==> src/rtl/fwd_pkg.sv <==
// Shared constants and entry layout for the forwarding / hazard unit.
package fwd_pkg;

    localparam int unsigned FWD_SEL_RF = 0;

    localparam int unsigned STG_EX    = 1;
    localparam int unsigned STG_EXMEM = 2;
    localparam int unsigned STG_MEMWB = 3;

    localparam int unsigned LAT_ALU  = 1;
    localparam int unsigned LAT_LOAD = 2;

    localparam int unsigned DEF_AW = 5;
    localparam int unsigned DEF_LW = 2;

    // Reference layout at default widths; the top re-declares it at its parameter widths.
    typedef struct packed {
        logic              valid;
        logic              wb;
        logic [DEF_AW-1:0] dst;
        logic [DEF_LW-1:0] rem;
    } fwd_entry_t;

endpackage

==> src/rtl/fwd_match.sv <==
// Youngest-match priority encoder for one source operand over the post-advance entries.
module fwd_match #(
    parameter int unsigned N  = 2,
    parameter int unsigned AW = 5,
    parameter int unsigned SW = 2
) (
    input  logic [AW-1:0]   src_i,
    input  logic            used_i,
    input  logic [N-1:0]    ent_valid_i,
    input  logic [N-1:0]    ent_wb_i,
    input  logic [N-1:0]    ent_pend_i,
    input  logic [N*AW-1:0] ent_dst_i,
    output logic            hit_o,
    output logic [SW-1:0]   sel_o,
    output logic            not_ready_o
);

    logic found;

    // Entry i sits in post-advance stage i+2, so its select is i+1.
    always_comb begin
        found       = 1'b0;
        hit_o       = 1'b0;
        sel_o       = '0;
        not_ready_o = 1'b0;
        if (used_i && (src_i != '0)) begin
            for (int unsigned i = 0; i < N; i++) begin
                if (!found && ent_valid_i[i] && ent_wb_i[i] &&
                    (ent_dst_i[i*AW +: AW] == src_i)) begin
                    found       = 1'b1;
                    hit_o       = 1'b1;
                    sel_o       = SW'(i + 1);
                    not_ready_o = ent_pend_i[i];
                end
            end
        end
    end

endmodule

==> src/rtl/fwd_hazard_unit.sv <==
// Tracks in-flight register writes per stage; drives EX forward selects and the ID load-use stall.
module fwd_hazard_unit
    import fwd_pkg::*;
#(
    parameter int unsigned NUM_SRC = 2,
    parameter int unsigned AW      = 5,
    parameter int unsigned DEPTH   = 3,
    parameter int unsigned MAX_LAT = 2,
    parameter int unsigned LW      = $clog2(MAX_LAT + 1),
    parameter int unsigned SW      = $clog2(DEPTH)
) (
    input  logic                  clk,
    input  logic                  rst_n,
    input  logic                  hold_i,
    input  logic                  flush_i,
    input  logic                  id_valid_i,
    input  logic [NUM_SRC*AW-1:0] id_src_i,
    input  logic [NUM_SRC-1:0]    id_src_used_i,
    input  logic                  id_wb_i,
    input  logic [AW-1:0]         id_dst_i,
    input  logic [LW-1:0]         id_lat_i,
    output logic                  stall_o,
    output logic [NUM_SRC*SW-1:0] ex_fwd_sel_o
);

    typedef struct packed {
        logic          valid;
        logic          wb;
        logic [AW-1:0] dst;
        logic [LW-1:0] rem;
    } entry_t;

    localparam int unsigned NPA = DEPTH - 1;

    entry_t                ent_q [1:DEPTH];
    entry_t                ent_d [1:DEPTH];
    logic [NUM_SRC*SW-1:0] sel_q, sel_d;

    logic [NPA-1:0]        pa_valid, pa_wb, pa_pend;
    logic [NPA*AW-1:0]     pa_dst;
    logic [NUM_SRC-1:0]    op_hit, op_nrdy;
    logic [NUM_SRC*SW-1:0] op_sel;
    logic [LW-1:0]         rem_in;
    logic                  bubble;

    // Post-advance view: stages 1..DEPTH-1 shift up one, with rem decremented.
    always_comb begin
        pa_valid = '0;
        pa_wb    = '0;
        pa_pend  = '0;
        pa_dst   = '0;
        for (int unsigned i = 0; i < NPA; i++) begin
            pa_valid[i]          = ent_q[STG_EX + i].valid;
            pa_wb[i]             = ent_q[STG_EX + i].wb;
            pa_pend[i]           = ent_q[STG_EX + i].rem > LW'(1);
            pa_dst[i*AW +: AW]   = ent_q[STG_EX + i].dst;
        end
    end

    for (genvar s = 0; s < NUM_SRC; s++) begin : g_op
        fwd_match #(
            .N  (NPA),
            .AW (AW),
            .SW (SW)
        ) u_match (
            .src_i       (id_src_i[s*AW +: AW]),
            .used_i      (id_src_used_i[s]),
            .ent_valid_i (pa_valid),
            .ent_wb_i    (pa_wb),
            .ent_pend_i  (pa_pend),
            .ent_dst_i   (pa_dst),
            .hit_o       (op_hit[s]),
            .sel_o       (op_sel[s*SW +: SW]),
            .not_ready_o (op_nrdy[s])
        );
    end

    assign stall_o = !hold_i && !flush_i && id_valid_i && (|(op_hit & op_nrdy));
    assign bubble  = stall_o || flush_i || !id_valid_i;

    always_comb begin
        if (id_lat_i < LW'(LAT_ALU)) begin
            rem_in = LW'(LAT_ALU);
        end else if (id_lat_i > LW'(MAX_LAT)) begin
            rem_in = LW'(MAX_LAT);
        end else begin
            rem_in = id_lat_i;
        end
    end

    always_comb begin
        ent_d = ent_q;
        sel_d = sel_q;
        if (!hold_i) begin
            for (int unsigned k = STG_EXMEM; k <= DEPTH; k++) begin
                ent_d[k]     = ent_q[k-1];
                ent_d[k].rem = (ent_q[k-1].rem == '0) ? '0 : ent_q[k-1].rem - LW'(1);
            end
            // Flush kills the EX occupant before it reaches EX/MEM.
            if (flush_i) begin
                ent_d[STG_EXMEM].valid = 1'b0;
            end
            ent_d[STG_EX] = '0;
            if (!bubble) begin
                ent_d[STG_EX].valid = 1'b1;
                ent_d[STG_EX].wb    = id_wb_i && (id_dst_i != '0);
                ent_d[STG_EX].dst   = id_dst_i;
                ent_d[STG_EX].rem   = rem_in;
            end
            sel_d = bubble ? {NUM_SRC{SW'(FWD_SEL_RF)}} : op_sel;
        end
    end

    always_ff @(posedge clk) begin
        if (!rst_n) begin
            for (int unsigned k = 1; k <= DEPTH; k++) begin
                ent_q[k] <= '0;
            end
            sel_q <= '0;
        end else begin
            ent_q <= ent_d;
            sel_q <= sel_d;
        end
    end

    assign ex_fwd_sel_o = sel_q;

endmodule
==> config.mk <==
export PLATFORM = asap7
export DESIGN_NAME = fwd_hazard_unit
export DESIGN_NICKNAME = d
export VERILOG_FILES = /design/src/rtl/fwd_pkg.sv /design/src/rtl/fwd_match.sv /design/src/rtl/fwd_hazard_unit.sv
export SDC_FILE = /design/constraint.sdc
export NUM_CORES = 1
export LEC_CHECK = 0
export ABC_CLOCK_PERIOD_IN_PS = 430
export CORE_MARGIN = 1.5
export CORE_UTILIZATION = 55
export CORNER = BC
export CTS_CLUSTER_DIAMETER = 40
export CTS_CLUSTER_SIZE = 20
export DETAILED_ROUTE_END_ITERATION = 7
export DONT_BUFFER_PORTS = 1
export GPL_TIMING_DRIVEN = 0
export PLACE_DENSITY = 0.73
export SLEW_MARGIN = 0
export SYNTH_ARGS = -nofsm -noshare
export SYNTH_HDL_FRONTEND = slang
export SYNTH_SLANG_ARGS = --single-unit
==> constraint.sdc <==
# times in ps, capacitances in fF
create_clock -name clk -period 430 [get_ports clk]
set_input_delay 86 -clock clk [delete_from_list [all_inputs] [get_ports clk]]
set_output_delay 86 -clock clk [all_outputs]
set_load 0.5 [all_outputs]
==> asap7_excerpts/config.mk <==
# From asap7/config.mk (excerpt)
# A value set with ?= is a default, which the design's own settings replace.
export DONT_USE_CELLS          = *x1p*_ASAP7* *xp*_ASAP7*
export DONT_USE_CELLS          += SDF* ICG*
export IO_PLACER_H             ?= M4
export IO_PLACER_V             ?= M5
export MIN_ROUTING_LAYER       ?= M2
export MIN_CLK_ROUTING_LAYER   ?= M4
export MAX_ROUTING_LAYER       ?= M7
==> asap7_excerpts/tech.lef <==
# From asap7/lef/asap7_tech_1x_201209.lef (excerpt)
LAYER M1
  TYPE ROUTING ;
  DIRECTION VERTICAL ;
  PITCH 0.036 ;
  WIDTH 0.018 ;
END M1
LAYER M2
  TYPE ROUTING ;
  DIRECTION HORIZONTAL ;
  WIDTH 0.018 ;
  PITCH 0.045 0.036 ;
END M2
LAYER M3
  TYPE ROUTING ;
  DIRECTION VERTICAL ;
  PITCH 0.036 ;
  WIDTH 0.018 ;
END M3
LAYER M4
  TYPE ROUTING ;
  DIRECTION HORIZONTAL ;
  PITCH 0.048 ;
  WIDTH 0.024 ;
END M4
LAYER M5
  TYPE ROUTING ;
  DIRECTION VERTICAL ;
  PITCH 0.048 ;
  WIDTH 0.024 ;
END M5
LAYER M6
  TYPE ROUTING ;
  DIRECTION HORIZONTAL ;
  PITCH 0.064 ;
  WIDTH 0.032 ;
END M6
LAYER M7
  TYPE ROUTING ;
  DIRECTION VERTICAL ;
  PITCH 0.064 ;
  WIDTH 0.032 ;
  TYPE ROUTING ;
  DIRECTION VERTICAL ;
END M7
# From asap7/lef/asap7sc7p5t_28_R_1x_220121a.lef (excerpt)
SITE asap7sc7p5t
  CLASS CORE ;
  SIZE 0.054 BY 0.270 ;
END asap7sc7p5t
==> asap7_excerpts/setRC.tcl <==
# From asap7/setRC.tcl (excerpt)
# Resistance in kohm and capacitance in fF, per um of wire. Final timing uses extracted values instead.
set_layer_rc -layer M2 -resistance 4.62311E-02 -capacitance 1.84542E-01
set_layer_rc -layer M3 -resistance 3.63251E-02 -capacitance 1.53955E-01
set_layer_rc -layer M4 -resistance 2.03083E-02 -capacitance 1.89434E-01
set_layer_rc -layer M5 -resistance 1.93005E-02 -capacitance 1.71593E-01
set_layer_rc -layer M6 -resistance 1.18619E-02 -capacitance 1.76146E-01
set_layer_rc -layer M7 -resistance 1.25311E-02 -capacitance 1.47030E-01
set_wire_rc -signal -resistance 3.23151E-02 -capacitance 1.73323E-01
set_wire_rc -clock -resistance 5.13971E-02 -capacitance 1.44549E-01
==> asap7_excerpts/cells.lib <==
/* Excerpt of the cell library that the flow read, with its values unchanged. Cells: for some kinds
   of gate, the type with the most instances after synthesis of the first run. Some cells of the
   worst setup path after synthesis of the first run are included. Delay tables are given for some
   arcs of that path, cut to the rows and columns near its slews and loads. All files have the units
   and conditions of the first. Other cells, attributes and tables are omitted. */
/* asap7/lib/NLDM/asap7sc7p5t_AO_RVT_FF_nldm_211120.lib.gz */
library (asap7sc7p5t_AO_RVT_FF_nldm_211120) {
  delay_model : table_lookup;
  capacitive_load_unit (1,ff);
  leakage_power_unit : "1pW";
  time_unit : "1ps";
  voltage_unit : "1V";
  input_threshold_pct_fall : 50;
  input_threshold_pct_rise : 50;
  nom_temperature : 0;
  nom_voltage : 0.77;
  output_threshold_pct_fall : 50;
  output_threshold_pct_rise : 50;
  slew_lower_threshold_pct_fall : 10;
  slew_lower_threshold_pct_rise : 10;
  slew_upper_threshold_pct_fall : 90;
  slew_upper_threshold_pct_rise : 90;
  operating_conditions (PVT_0P77V_0C) {
    process : 1;
    temperature : 0;
    voltage : 0.77;
  }
  lu_table_template (delay_template_7x7_x1) {
    variable_1 : input_net_transition;
    variable_2 : total_output_net_capacitance;
  }
  cell (AO21x2_ASAP7_75t_R) {
    area : 0.10206;
    pin (Y) {
      direction : output;
      function : "(A1 * A2) + (B)";
      timing () {
        related_pin : "A1";
        timing_sense : positive_unate;
        timing_type : combinational;
        cell_fall (delay_template_7x7_x1) {
          index_1 ("10, 20");
          index_2 ("2.88, 5.76, 11.52");
          values ( \
            "21.3542, 25.482, 32.7247", \
            "24.496, 28.6071, 35.6786" \
          );
        }
      }
    }
    pin (A1) {
      direction : input;
      capacitance : 0.619635;
      rise_capacitance : 0.619635;
      fall_capacitance : 0.612907;
    }
    pin (A2) {
      direction : input;
      capacitance : 0.635558;
      rise_capacitance : 0.635482;
      fall_capacitance : 0.635558;
    }
    pin (B) {
      direction : input;
      capacitance : 0.635811;
      rise_capacitance : 0.628616;
      fall_capacitance : 0.635811;
    }
  }
  cell (AOI21x1_ASAP7_75t_R) {
    area : 0.11664;
    pin (Y) {
      direction : output;
      function : "(!A1 * !B) + (!A2 * !B)";
      timing () {
        related_pin : "A1";
        timing_sense : negative_unate;
        timing_type : combinational;
        cell_rise (delay_template_7x7_x1) {
          index_1 ("10, 20, 40");
          index_2 ("0.36, 0.72, 1.44");
          values ( \
            "6.90835, 8.06032, 10.0689", \
            "8.19471, 9.52115, 11.8893", \
            "10.0914, 11.7436, 14.5985" \
          );
        }
      }
    }
    pin (A1) {
      direction : input;
      capacitance : 1.23979;
      rise_capacitance : 1.22328;
      fall_capacitance : 1.23979;
    }
    pin (A2) {
      direction : input;
      capacitance : 1.08977;
      rise_capacitance : 1.08884;
      fall_capacitance : 1.08977;
    }
    pin (B) {
      direction : input;
      capacitance : 1.24162;
      rise_capacitance : 1.24162;
      fall_capacitance : 1.23913;
    }
  }
}
/* asap7/lib/NLDM/asap7sc7p5t_INVBUF_RVT_FF_nldm_220122.lib.gz */
library (asap7sc7p5t_INVBUF_RVT_FF_nldm_211120) {
  cell (INVx1_ASAP7_75t_R) {
    area : 0.04374;
    leakage_power () {
      value : 32.6162;
    }
    pin (Y) {
      direction : output;
      function : "!A";
    }
    pin (A) {
      direction : input;
      capacitance : 0.683716;
      rise_capacitance : 0.683678;
      fall_capacitance : 0.683716;
    }
  }
}
/* asap7/lib/NLDM/asap7sc7p5t_SIMPLE_RVT_FF_nldm_211120.lib.gz */
library (asap7sc7p5t_SIMPLE_RVT_FF_nldm_250407) {
  lu_table_template (delay_template_7x7) {
    variable_1 : input_net_transition;
    variable_2 : total_output_net_capacitance;
  }
  cell (AND4x1_ASAP7_75t_R) {
    area : 0.10206;
    cell_leakage_power : 60.849;
    leakage_power () {
      value : 60.849;
    }
    pin (Y) {
      direction : output;
      function : "(A * B * C * D)";
    }
    pin (A) {
      direction : input;
      capacitance : 0.65759;
      rise_capacitance : 0.656388;
      fall_capacitance : 0.65759;
    }
    pin (B) {
      direction : input;
      capacitance : 0.613859;
      rise_capacitance : 0.613859;
      fall_capacitance : 0.603316;
    }
    pin (C) {
      direction : input;
      capacitance : 0.612111;
      rise_capacitance : 0.612111;
      fall_capacitance : 0.600632;
    }
    pin (D) {
      direction : input;
      capacitance : 0.630056;
      rise_capacitance : 0.630056;
      fall_capacitance : 0.617848;
    }
  }
  cell (AND5x2_ASAP7_75t_R) {
    area : 0.2916;
    pin (Y) {
      direction : output;
      function : "(A * B * C * D * E)";
      timing () {
        related_pin : "B";
        timing_sense : positive_unate;
        timing_type : combinational;
        cell_rise (delay_template_7x7) {
          index_1 ("5, 10, 20");
          index_2 ("5.76, 11.52");
          values ( \
            "32.2333, 41.32", \
            "33.3276, 42.3932", \
            "35.407, 44.4743" \
          );
        }
      }
    }
    pin (A) {
      direction : input;
      capacitance : 1.08663;
      rise_capacitance : 1.08328;
      fall_capacitance : 1.08663;
    }
    pin (B) {
      direction : input;
      capacitance : 1.0386;
      rise_capacitance : 1.0386;
      fall_capacitance : 1.00759;
    }
    pin (C) {
      direction : input;
      capacitance : 1.07039;
      rise_capacitance : 1.07039;
      fall_capacitance : 1.03911;
    }
    pin (D) {
      direction : input;
      capacitance : 1.03709;
      rise_capacitance : 1.03709;
      fall_capacitance : 1.00225;
    }
    pin (E) {
      direction : input;
      capacitance : 1.02537;
      rise_capacitance : 1.02537;
      fall_capacitance : 0.990492;
    }
  }
  cell (NAND2x1_ASAP7_75t_R) {
    area : 0.08748;
    cell_leakage_power : 73.0228;
    leakage_power () {
      value : 73.0228;
    }
    pin (Y) {
      direction : output;
      function : "(!A) + (!B)";
      timing () {
        related_pin : "B";
        timing_sense : negative_unate;
        timing_type : combinational;
        cell_fall (delay_template_7x7) {
          index_1 ("10, 20, 40");
          index_2 ("0.72, 1.44, 2.88");
          values ( \
            "6.2146, 8.04685, 11.0664", \
            "7.52647, 9.95867, 13.8238", \
            "9.01385, 12.2779, 17.3905" \
          );
        }
      }
    }
    pin (A) {
      direction : input;
      capacitance : 1.07898;
      rise_capacitance : 1.07898;
      fall_capacitance : 1.04531;
    }
    pin (B) {
      direction : input;
      capacitance : 1.08055;
      rise_capacitance : 1.07894;
      fall_capacitance : 1.08055;
    }
  }
  cell (XOR2x2_ASAP7_75t_R) {
    area : 0.16038;
    cell_leakage_power : 157.72;
    leakage_power () {
      value : 157.72;
    }
    pin (Y) {
      direction : output;
      function : "(A * !B) + (!A * B)";
      timing () {
        related_pin : "B";
        timing_sense : non_unate;
        timing_type : combinational;
        cell_rise (delay_template_7x7) {
          index_1 ("5, 10, 20");
          index_2 ("1.44, 2.88, 5.76");
          values ( \
            "23.7563, 26.3745, 30.8549", \
            "25.3921, 28.0178, 32.4869", \
            "28.3523, 30.9757, 35.4471" \
          );
        }
      }
    }
    pin (A) {
      direction : input;
      capacitance : 0.995826;
      rise_capacitance : 0.918719;
      fall_capacitance : 0.995826;
    }
    pin (B) {
      direction : input;
      capacitance : 1.08174;
      rise_capacitance : 1.08174;
      fall_capacitance : 1.0752;
    }
  }
}
/* asap7/lib/NLDM/asap7sc7p5t_SEQ_RVT_FF_nldm_220123.lib */
library (asap7sc7p5t_SEQ_RVT_FF_nldm_220123) {
  cell (DFFHQNx1_ASAP7_75t_R) {
    area : 0.2916;
    leakage_power () {
      value : 150.698;
    }
    pin (QN) {
      direction : output;
      function : "IQN";
    }
    pin (CLK) {
      direction : input;
      capacitance : 0.52201;
      rise_capacitance : 0.517449;
      fall_capacitance : 0.52201;
    }
    pin (D) {
      direction : input;
      capacitance : 0.62135;
      rise_capacitance : 0.62135;
      fall_capacitance : 0.619256;
    }
    ff (IQN,IQNN) {
      clocked_on : "CLK";
      next_state : "!D";
    }
  }
}
## Word-level counts from Yosys, hierarchy flattened

Cells that the tools add are included.
Widths: inputs -> output; s select.

- Mux-type cells: 26
- $add $sub $neg: 1
- Reductions and logical operators: 27
- Bitwise gates (word level): 1
- Eq/ne operators: 4
- $lt $le $gt $ge: 4

Operators with widths:

| operator | count |
|---|---|
| $eq 5x5->1 | 4 |
| $mux 1 | 17 |
| $logic_and 1x1->1 | 15 |
| $reduce_bool 5->1 | 3 |
| $mux 2 | 7 |
| $mux 9 | 1 |
| $logic_not 1->1 | 5 |
| $gt 2x1->1 const B | 2 |
| $mux 4 | 1 |
| $and 2x2->2 | 1 |
| $gt 2x2->1 const B | 1 |
| $logic_not 2->1 | 1 |
| $logic_or 1x1->1 | 2 |
| $lt 2x1->1 const B | 1 |
| $reduce_or 2->1 | 1 |
| $sub 2x1->2 const B | 1 |

- Register bits: 22
- Input bits: 25

## Longest topological paths before layout

Gate-level depths: netlist of the first run.

- Depth after elaboration: 16
- Gate-level depth with buffers: 7
- Gate-level depth less buffers: 6

## Modules after synthesis

Synthesis of the first run repeated with hierarchy kept, for this count alone.

- Cell total of the unflattened synthesis: 172
- Area total of the unflattened synthesis: 21.170 µm²

Modules (own cells, without submodules):

| module | sequential area each (µm²) | times used | cells each | area an instance (µm²) |
|---|---|---|---|---|
| fwd_hazard_unit | 6.124 | 1 | 114 | 14.288 |
| fwd_match | 0.000 | 2 | 29 | 3.441 |

## Least setup slack after synthesis of the first run

OpenSTA, ideal clock, no wires.

- Path kind: input to output
- Start: input id_src_i[0]
- End: output stall_o
- Data required time: 344.0 ps
- Path buffers: 0
- Slack: 146.2 ps
- Cell stages on the path: 6
- Data arrival time: 197.8 ps
- Cell sequence: XOR2x2 -> AND5x2 -> NAND2x1 -> AO21x1 -> AO21x2 -> AOI21x1

- Longest elaborated chain between the ends: 13

Ends and longest elaborated chain:

| what | RTL line | text |
|---|---|---|
| start, declared | fwd_hazard_unit.sv:17 | `input logic [NUM_SRC*AW-1:0] id_src_i,` |
| $eq 5x5->1 | fwd_match.sv:29 | `(ent_dst_i[i*AW +: AW] == src_i)) begin` |
| $logic_and 1x1->1 | fwd_match.sv:28 | `if (!found && ent_valid_i[i] && ent_wb_i[i] &&` |
| $mux 1 | fwd_match.sv:28 |  |
| $mux 1 | fwd_match.sv:26 | `if (used_i && (src_i != '0)) begin` |
| $logic_not 1->1 | fwd_match.sv:28 |  |
| $logic_and 1x1->1 (3 in a row) | fwd_match.sv:28 |  |
| $mux 1 | fwd_match.sv:28 |  |
| $mux 1 | fwd_match.sv:26 |  |
| $and 2x2->2 * | fwd_hazard_unit.sv:78 | `assign stall_o = !hold_i && !flush_i && id_valid_i && (\|(op_hit & op_nrdy));` |
| $reduce_or 2->1 * | fwd_hazard_unit.sv:78 |  |
| $logic_and 1x1->1 * | fwd_hazard_unit.sv:78 |  |
| end, declared | fwd_hazard_unit.sv:22 | `output logic stall_o,` |

Mark *: on every way between the ends. The rest lies on a longest branch, timed or not. The select of a mux whose other input is x is not followed.

## Final worst setup path of the first run

- Start: register ent_q[11] (netlist name)
- End: output stall_o

- Longest elaborated chain between the ends: 7

Ends and longest elaborated chain:

| what | RTL line | text |
|---|---|---|
| start, declared | fwd_hazard_unit.sv:35 | `entry_t ent_q [1:DEPTH];` |
| start signal, assigned | fwd_hazard_unit.sv:121 | `ent_q <= ent_d;` |
| $eq 5x5->1 | fwd_match.sv:29 |  |
| $logic_and 1x1->1 | fwd_match.sv:28 |  |
| $mux 1 | fwd_match.sv:28 |  |
| $mux 1 | fwd_match.sv:26 |  |
| $and 2x2->2 * | fwd_hazard_unit.sv:78 |  |
| $reduce_or 2->1 * | fwd_hazard_unit.sv:78 |  |
| $logic_and 1x1->1 * | fwd_hazard_unit.sv:78 |  |

Mark *: on every way between the ends. The rest lies on a longest branch, timed or not.

## Use of the excerpt's cells after synthesis of the first run

Cells by type:

| library cell | count | area (µm²) |
|---|---|---|
| DFFHQNx1 | 21 | 6.124 |
| INVx1 | 21 | 0.919 |
| NAND2x1 | 13 | 1.137 |
| AND4x1 | 11 | 1.123 |
| XOR2x2 | 8 | 1.283 |
| AOI21x1 | 3 | 0.350 |
| AND5x2 | 1 | 0.292 |
| AO21x2 | 1 | 0.102 |
| types not in the excerpt (22) | 73 | 8.354 |
| all cells | 152 | 19.683 |

## Cell delays on the worst setup path before layout of the first run

OpenSTA, ideal clock, no wires.

- Path kind: input to output
- Arrival at the input port: 86.0 ps

Arc by arc:

| library cell | timing arc | edge in and out | input slew (ps) | fanout | load capacitance (fF) | arc delay (ps) |
|---|---|---|---|---|---|---|
| XOR2x2 | B -> Y | fall -> rise | 0.0 | 1 | 1.04 | 21.4 |
| AND5x2 | B -> Y | rise -> rise | 8.1 | 1 | 1.08 | 25.5 |
| NAND2x1 | B -> Y | rise -> fall | 11.2 | 2 | 1.87 | 9.2 |
| AO21x1 | B -> Y | fall -> fall | 12.3 | 3 | 1.63 | 19.3 |
| AO21x2 | A1 -> Y | fall -> fall | 11.5 | 10 | 6.99 | 27.5 |
| AOI21x1 | A1 -> Y | fall -> rise | 21.5 | 1 | 0.50 | 8.9 |

- Data arrival time: 197.8 ps
- Data required time: 344.0 ps
- Slack: 146.2 ps

==> results of run 1 <==
## worst paths after layout
| check | from | to | slack (ps) |
|---|---|---|---|
| worst max-delay path | ent_q[11] | stall_o | 128 |
| worst min-delay path | ex_fwd_sel_o[3] | ex_fwd_sel_o[3] | 47 |
| worst max register to register | ent_q[21] | ex_fwd_sel_o[1] | 232 |
| worst min register to register | ex_fwd_sel_o[3] | ex_fwd_sel_o[3] | 47 |
## routing by layer
metal	share of wire (%)	global-route usage, %	wire (µm)
M7	0	0	0
M6	0	0	0
M5	5.1	2.05	19
M4	12	3.39	44
M3	44	11.0	163
M2	39	12.3	144
## state kept, by name, indices dropped and copies added, names as in the netlist
| register | flops |
|---|---|
| ent_q | 17 |
| ex_fwd_sel_o | 4 |
## logic make-up after synthesis
kind of cell              count (synthesis)  synth area share [%]
buffers and inverters                    27                  7.78
xor gates and xnor gates                 12                  10.1
and+or+nand+nor                          60                  31.0
AOI/OAI and AO/OA                        32                  20.0
DFF                                      21                  31.1
## area by class of cell
| class | instances | area share (%) |
|---|---|---|
| multi-input combinational | 104 | 56.3 |
| buffer | 6 | 2.87 |
| inverter | 21 | 4.30 |
| clock buffer | 4 | 2.12 |
| sequential | 21 | 28.7 |
| tap | 42 | 5.73 |
## stage by stage
step | cells | worst slack, ps | area [µm²]
floorplan | 152 | 146 | 19.7
global placement | 194 | 139 | 20.9
detailed placement | 194 | 138 | 20.9
CTS | 198 | 127 | 21.4
global route | 198 | 121 | 21.4
finish | 198 | 128 | 21.4
## cells in the mapped netlist (all sizes together), types with 2 or more instances
| master | instances | area (µm²) |
|---|---|---|
| AND2 | 8 | 0.758 |
| AND3 | 3 | 0.262 |
| AND4 | 14 | 1.47 |
| AND5 | 4 | 0.642 |
| AO21 | 2 | 0.190 |
| AO22 | 8 | 1.17 |
| AO32 | 4 | 0.467 |
| AOI21 | 3 | 0.350 |
| BUF | 6 | 0.612 |
| DFFHQN | 21 | 6.12 |
| INV | 21 | 0.919 |
| NAND2 | 13 | 1.14 |
| NAND3 | 2 | 0.321 |
| NOR2 | 3 | 0.262 |
| OA21 | 5 | 0.510 |
| OA211 | 6 | 0.700 |
| OAI21 | 2 | 0.233 |
| OR2 | 5 | 0.437 |
| OR3 | 4 | 0.350 |
| OR5 | 4 | 0.467 |
| XOR2 | 12 | 1.98 |
## power groups by stage
stage	sequential, mW	clock, mW	combinational [mW]
global placement	0.0810	0	0.0206
CTS	0.0781	0.0484	0.0211
floorplan	0.0806	0	0.0197
global route	0.0783	0.0506	0.0219
detailed placement	0.0810	0	0.0210
finish	0.0781	0.0484	0.0211
## worst max-delay path, delay by kind of cell (launching register included)
kind | cells | cell delay [ps]
AND/OR/NAND/NOR | 2 | 35
AO/OA/AOI/OAI | 3 | 60
XOR/XNOR | 1 | 30
flip-flops | 1 | 52
==> flow_summary.ini, run 1 <==
[sta]
period_needed_ps = 302
final_worst_path_period_share_pct = 70.2
final-max-slew-violation-count = 0
max_clock_freq_ghz = 3.32
skew_ps = 3.92
number_of_failing_setup_endpoints_in_the_final_timing_report = 0
final-hold-violation-count = 0
max_slew.worst_pin.slew_ps = 38.1
whs_ps = 47.0
setup_tns_ps = 0
relSlewSlack_pct = 88.1
rsz0062_at_grt = false

[grt]
globalRoute.totalOverflow = 0
grt_pass1_wl_um = 607
number_of_global_route_vias_before_repair = 1379
grt_start_max_net_pins = 13
tot_gr_track_use_pct = 5.86

[layout]
fraction_of_layout_cells_with_a_size_suffix_above_1_pct = 36.5
fillerInstances = 198
layout.nets = 182
multiInputGateArea_um2 = 12.0
final_core_util_pct = 63.4
area_added_between_synthesis_and_finish_pct = 8.52
antenna-diode-count = 0
most_frequent_cells_in_the_layout = 21 x INVx1_ASAP7_75t_R, 21 x DFFHQNx1_ASAP7_75t_R, 13 x NAND2x1_ASAP7_75t_R
seqCellArea_um2 = 6.12

[clock_tree]
clock_latency_ps = 35
cts-resized-gates = 0
clock_sinks = 21
cts_setup_buffers = 0
cts-root-buf = BUFx2_ASAP7_75t_R
postCtsHoldBufs = 0
clk_path_buf_depth = 2
cts_tree = built
htree_levels = 1
path_clk_slew_ps = 28
numCtsBuffers = 3

[place]
dp_hpwl_um = 311
port_buffers = 0
routabilityCongestion = 0.523

[drt]
detail-route-antenna-nets = 0
first_pass_iters = 2
via_count = 1401
drt-wirelength-per-cell_um = 1.87
drt_first_iter_violations = 19
viasPerCell = 7.08
routed_wl_um = 371
route.detailed.drc = 0

[worst_setup_path]
crit_arrival_ps = 216
reg2regPathDepth = 7
crit_chain = XOR2x2, AND5x2, NAND2x1, AO21x1, AO21x2, AOI21x1
worst_ep_required_time_ps = 344
critical_path.startpoint_type = flop
cp_slowest_cell = DFFHQNx1_ASAP7_75t_R
slowest_delay_ps = 53
crit_path_max_fanout = 10
criticalPathCategory = reg -> out
end_kind = output port

[yosys]
synth.lib_cells_used.distinct = 30
syn_area_per_cell_um2 = 0.129
synthArstFlopShare_pct = 0
syn-instance-count = 152
netlist_area_um2 = 19.7
yosys_warnings = 1
synth_sequential_area_ratio_pct = 31.1
synth-seq-cells = 21
syn-num-nets = 177
ys.flop_type = DFFHQNx1_ASAP7_75t_R

[power_and_ir_drop]
clkPwrFrac_pct = 32.8
vdd_drop_max_uv = 1740
power.share.sequential_pct = 52.9
switching_power_mw = 0.0344
power.leakage_nw = 13.8
share_comb_of_total_power_pct = 14.3
switching_share_pct = 23.3
total_power_mw = 0.148
cell_internal_pwr_mw = 0.113
cellPowerDensity_mw_per_mm2 = 6910

[floorplan]
floorplan.io_pins = 30
core.rowCount = 21
die-area_um2 = 80.7
design.core.area_um2 = 33.7
chip_width_um = 8.98
chipHeight_um = 8.98
initial_core_util_pct = 58.4

[status]
result_of_the_run = finished, final reports clean

[min_path]
min_delay_path_depth = 2
hp-class = reg -> reg

[flow_run]
maxCapViolations = 0
(Power assumes the default switching activity.)
==> inputs of run 2 (changes only) <==
--- a/config.mk
+++ b/config.mk
@@ -5,7 +5,8 @@
 export SDC_FILE = /design/constraint.sdc
 export NUM_CORES = 1
 export LEC_CHECK = 0
-export ABC_CLOCK_PERIOD_IN_PS = 430
+export ABC_AREA = 1
+export ABC_CLOCK_PERIOD_IN_PS = 287
 export CORE_MARGIN = 1.5
 export CORE_UTILIZATION = 55
 export CORNER = BC
==> constraint.sdc (replaced) <==
# times in ps, capacitances in fF
create_clock -name clk -period 287 [get_ports clk]
set_input_delay 57.4 -clock clk [delete_from_list [all_inputs] [get_ports clk]]
set_output_delay 57.4 -clock clk [all_outputs]
set_load 0.5 [all_outputs]
==> run 2 against run 1 <==
Compared with the run above: global-route usage shrank 0.18 points; wire length grew 4.6%; cell count is 17% higher; synthesized cell count increased by 19%; critical path depth grew 3; clock power up 6.8%; first-iteration DRC count rose by 68%; combinational power rose by 110%.
==> flow_summary.ini, run 2 <==
[status]
result_of_the_run = finished, final reports clean

[grt]
tot_gr_track_use_pct = 5.68
grt_pass1_wl_um = 652
grt_start_max_net_pins = 12
number_of_global_route_vias_before_repair = 1469
globalRoute.totalOverflow = 0

[yosys]
post_synth_main_area_contributors = DFFHQNx1_ASAP7_75t_R 27%, AOI21x1_ASAP7_75t_R 12%, NAND3x1_ASAP7_75t_R 12%
yosys.area.top_type = DFFHQNx1_ASAP7_75t_R
yosysMostFrequentCell = INVx1_ASAP7_75t_R
netlist_area_um2 = 22.9
yosys_warnings = 1
synth.lib_cells_used.distinct = 25
ys.flop_type = DFFHQNx1_ASAP7_75t_R
syn-instance-count = 181
synthArstFlopShare_pct = 0
synth-seq-cells = 21
post_synth_most_frequent_cells = 25 x INVx1_ASAP7_75t_R, 24 x AOI21x1_ASAP7_75t_R, 23 x NAND2x1_ASAP7_75t_R, 21 x DFFHQNx1_ASAP7_75t_R
synth_sequential_area_ratio_pct = 26.7
syn_area_per_cell_um2 = 0.127
synth_top_cell_area_share_pct = 26.7
syn-num-nets = 206

[power_and_ir_drop]
switching_power_mw = 0.0593
power.leakage_nw = 14.6
share_comb_of_total_power_pct = 20.5
power.share.sequential_pct = 55.2
cell_internal_pwr_mw = 0.153
cellPowerDensity_mw_per_mm2 = 8610
clkPwrFrac_pct = 24.3
vdd_drop_max_uv = 2730
total_power_mw = 0.212
switching_share_pct = 27.9

[worst_setup_path]
r2r_end = ent_q[21]
crit_path_max_fanout = 10
setup_slack_of_the_most_critical_reg_to_reg_path_ps = 92
end_kind = output port
crit_arrival_ps = 209
worst_ep_required_time_ps = 230
reg2regPathDepth = 10
criticalPathCategory = reg -> out
r2r-start = ent_q[20]
critical_path.startpoint_type = flop

[layout]
layout.nets = 212
instances_no_fill = 232
mostFrequentLayoutCell = INVx1_ASAP7_75t_R
fraction_of_layout_cells_with_a_size_suffix_above_1_pct = 23.1
largest_reg_flops = 17
most_frequent_cells_in_the_layout = 25 x INVx1_ASAP7_75t_R, 24 x AOI21x1_ASAP7_75t_R, 23 x NAND2x1_ASAP7_75t_R
antenna-diode-count = 0
area_added_between_synthesis_and_finish_pct = 7.57
largest-register = ent_q

[place]
cell_count_after_placement = 227
port_buffers = 0
dp_hpwl_um = 337
routabilityCongestion = 0.498

[drt]
detail-route-antenna-nets = 0
via_count = 1403
viasPerCell = 6.05
dr_wl_m4_um = 38
dr_wl_m3_um = 182
routed_wl_um = 388
drt_first_iter_violations = 32
routedLengthm2_um = 138
drt-wirelength-per-cell_um = 1.67
route.detailed.drc = 0
first_pass_iters = 2

[sta]
number_of_failing_setup_endpoints_in_the_final_timing_report = 0
rsz0062_at_grt = false
whs_ps = 19.6
relSlewSlack_pct = 82.1
max_slew.worst_pin.slew_ps = 57.3
max_clock_freq_ghz = 3.75
skew_ps = 3.56
final-max-slew-violation-count = 0
final-hold-violation-count = 0
setup_tns_ps = 0
final_worst_path_period_share_pct = 92.9
period_needed_ps = 267

[floorplan]
floorplan.io_pins = 30
core.rowCount = 23
initial_core_util_pct = 57.5
chipHeight_um = 9.46
design.core.area_um2 = 39.9
die-area_um2 = 89.4
chip_width_um = 9.46

[clock_tree]
htree_levels = 1
numCtsBuffers = 3
cts-root-buf = BUFx2_ASAP7_75t_R
clk_path_buf_depth = 2
clock_latency_ps = 35
clock_sinks = 21
cts_tree = built
path_clk_slew_ps = 27

[min_path]
min_delay_path_depth = 1
worst_hold_path.endpoint = ent_q[17]
hp-start = rst_n
hp-class = in -> reg

[flow_run]
maxCapViolations = 0
[run 2: cell count changes in the layout (fill, tap and decap cells not counted), sizes merged, moves of 5 or more]
cell	delta
AO22	-7
XOR2	-8
NOR3	+5
NOR2	+15
XNOR2	+10
AOI21	+21
AND2	-5
AND4	-14
NAND2	+11
NAND3	+15
[run 2: metrics by stage]
step / instance area [µm²] / worst slack [ps] / util, %
global placement: 24.3 / 34.1 / 60.8
floorplan: 22.9 / 44.1 / -
detailed placement: 24.3 / 33.5 / 60.8
global route: 24.7 / 10.2 / 61.8
CTS: 24.7 / 19.0 / 61.8
finish: 24.7 / 20.5 / 61.8
[run 2: routing by layer]
layer  GRT usage, %  part of all wire [%]
M2             11.3                    36
M3             11.5                    47
M4             2.34                   9.8
M5             2.57                   7.2
M6                0                     0
M7                0                     0
[run 2: repair_timing]
| item | CTS | global route |
|---|---|---|
| resized for setup | 1 | 0 |
| setup buffers | 1 | 0 |
| setup endpoints to repair | 1 | 0 |
| hold buffers | 0 | 0 |
[run 2: final cells by class]
class	instances	area [µm²]
Clock buffer	4	0.292
Timing Repair Buffer	1	0.0875
Sequential cell	21	6.14
Buffer	7	0.671
Tap cell	46	1.34
Fill cell	225	15.2
Inverter	25	1.09
Multi-Input combinational cell	128	15.0
[run 2: logic make-up after synthesis]
kind of cell | after synthesis | share of synthesized area [%]
AOI/OAI and AO/OA | 39 | 19.6
xor gates and xnor gates | 14 | 9.85
buffers and inverters | 32 | 7.69
DFF | 21 | 26.7
and+or+nand+nor | 75 | 36.2
[run 2: worst max-delay path, cell delays in order, from the launching register on]
cell,delay [ps]
DFFHQNx1_ASAP7_75t_R,50
XOR2x2_ASAP7_75t_R,29
NAND2x1_ASAP7_75t_R,7
NOR2x1_ASAP7_75t_R,13
AOI21x1_ASAP7_75t_R,11
NAND2x1_ASAP7_75t_R,12
NAND2x1_ASAP7_75t_R,9
AOI21x1_ASAP7_75t_R,12
BUFx6f_ASAP7_75t_R,21
NOR2x1_ASAP7_75t_R,9
[run 2: power by group through the flow]
stage,registers (mW),logic [mW],clock network [mW]
6_report,0.117,0.0435,0.0517
2_1_floorplan,0.121,0.0410,0
3_5_place_dp,0.122,0.0436,0
5_1_grt,0.118,0.0453,0.0549
3_3_place_gp,0.122,0.0429,0
4_1_cts,0.117,0.0437,0.0526
[run 2: worst max-delay path by stage]
| stage | to | from | slack [ps] |
|---|---|---|---|
| 6_report | stall_o | ent_q[20] | 20 |
| 5_1_grt | stall_o | ent_q[20] | 10 |
| 4_1_cts | stall_o | ent_q[20] | 19 |
| 3_5_place_dp | stall_o | id_src_i[0] | 34 |
| 3_3_place_gp | stall_o | id_src_i[0] | 34 |
| 2_1_floorplan | stall_o | id_src_i[0] | 44 |
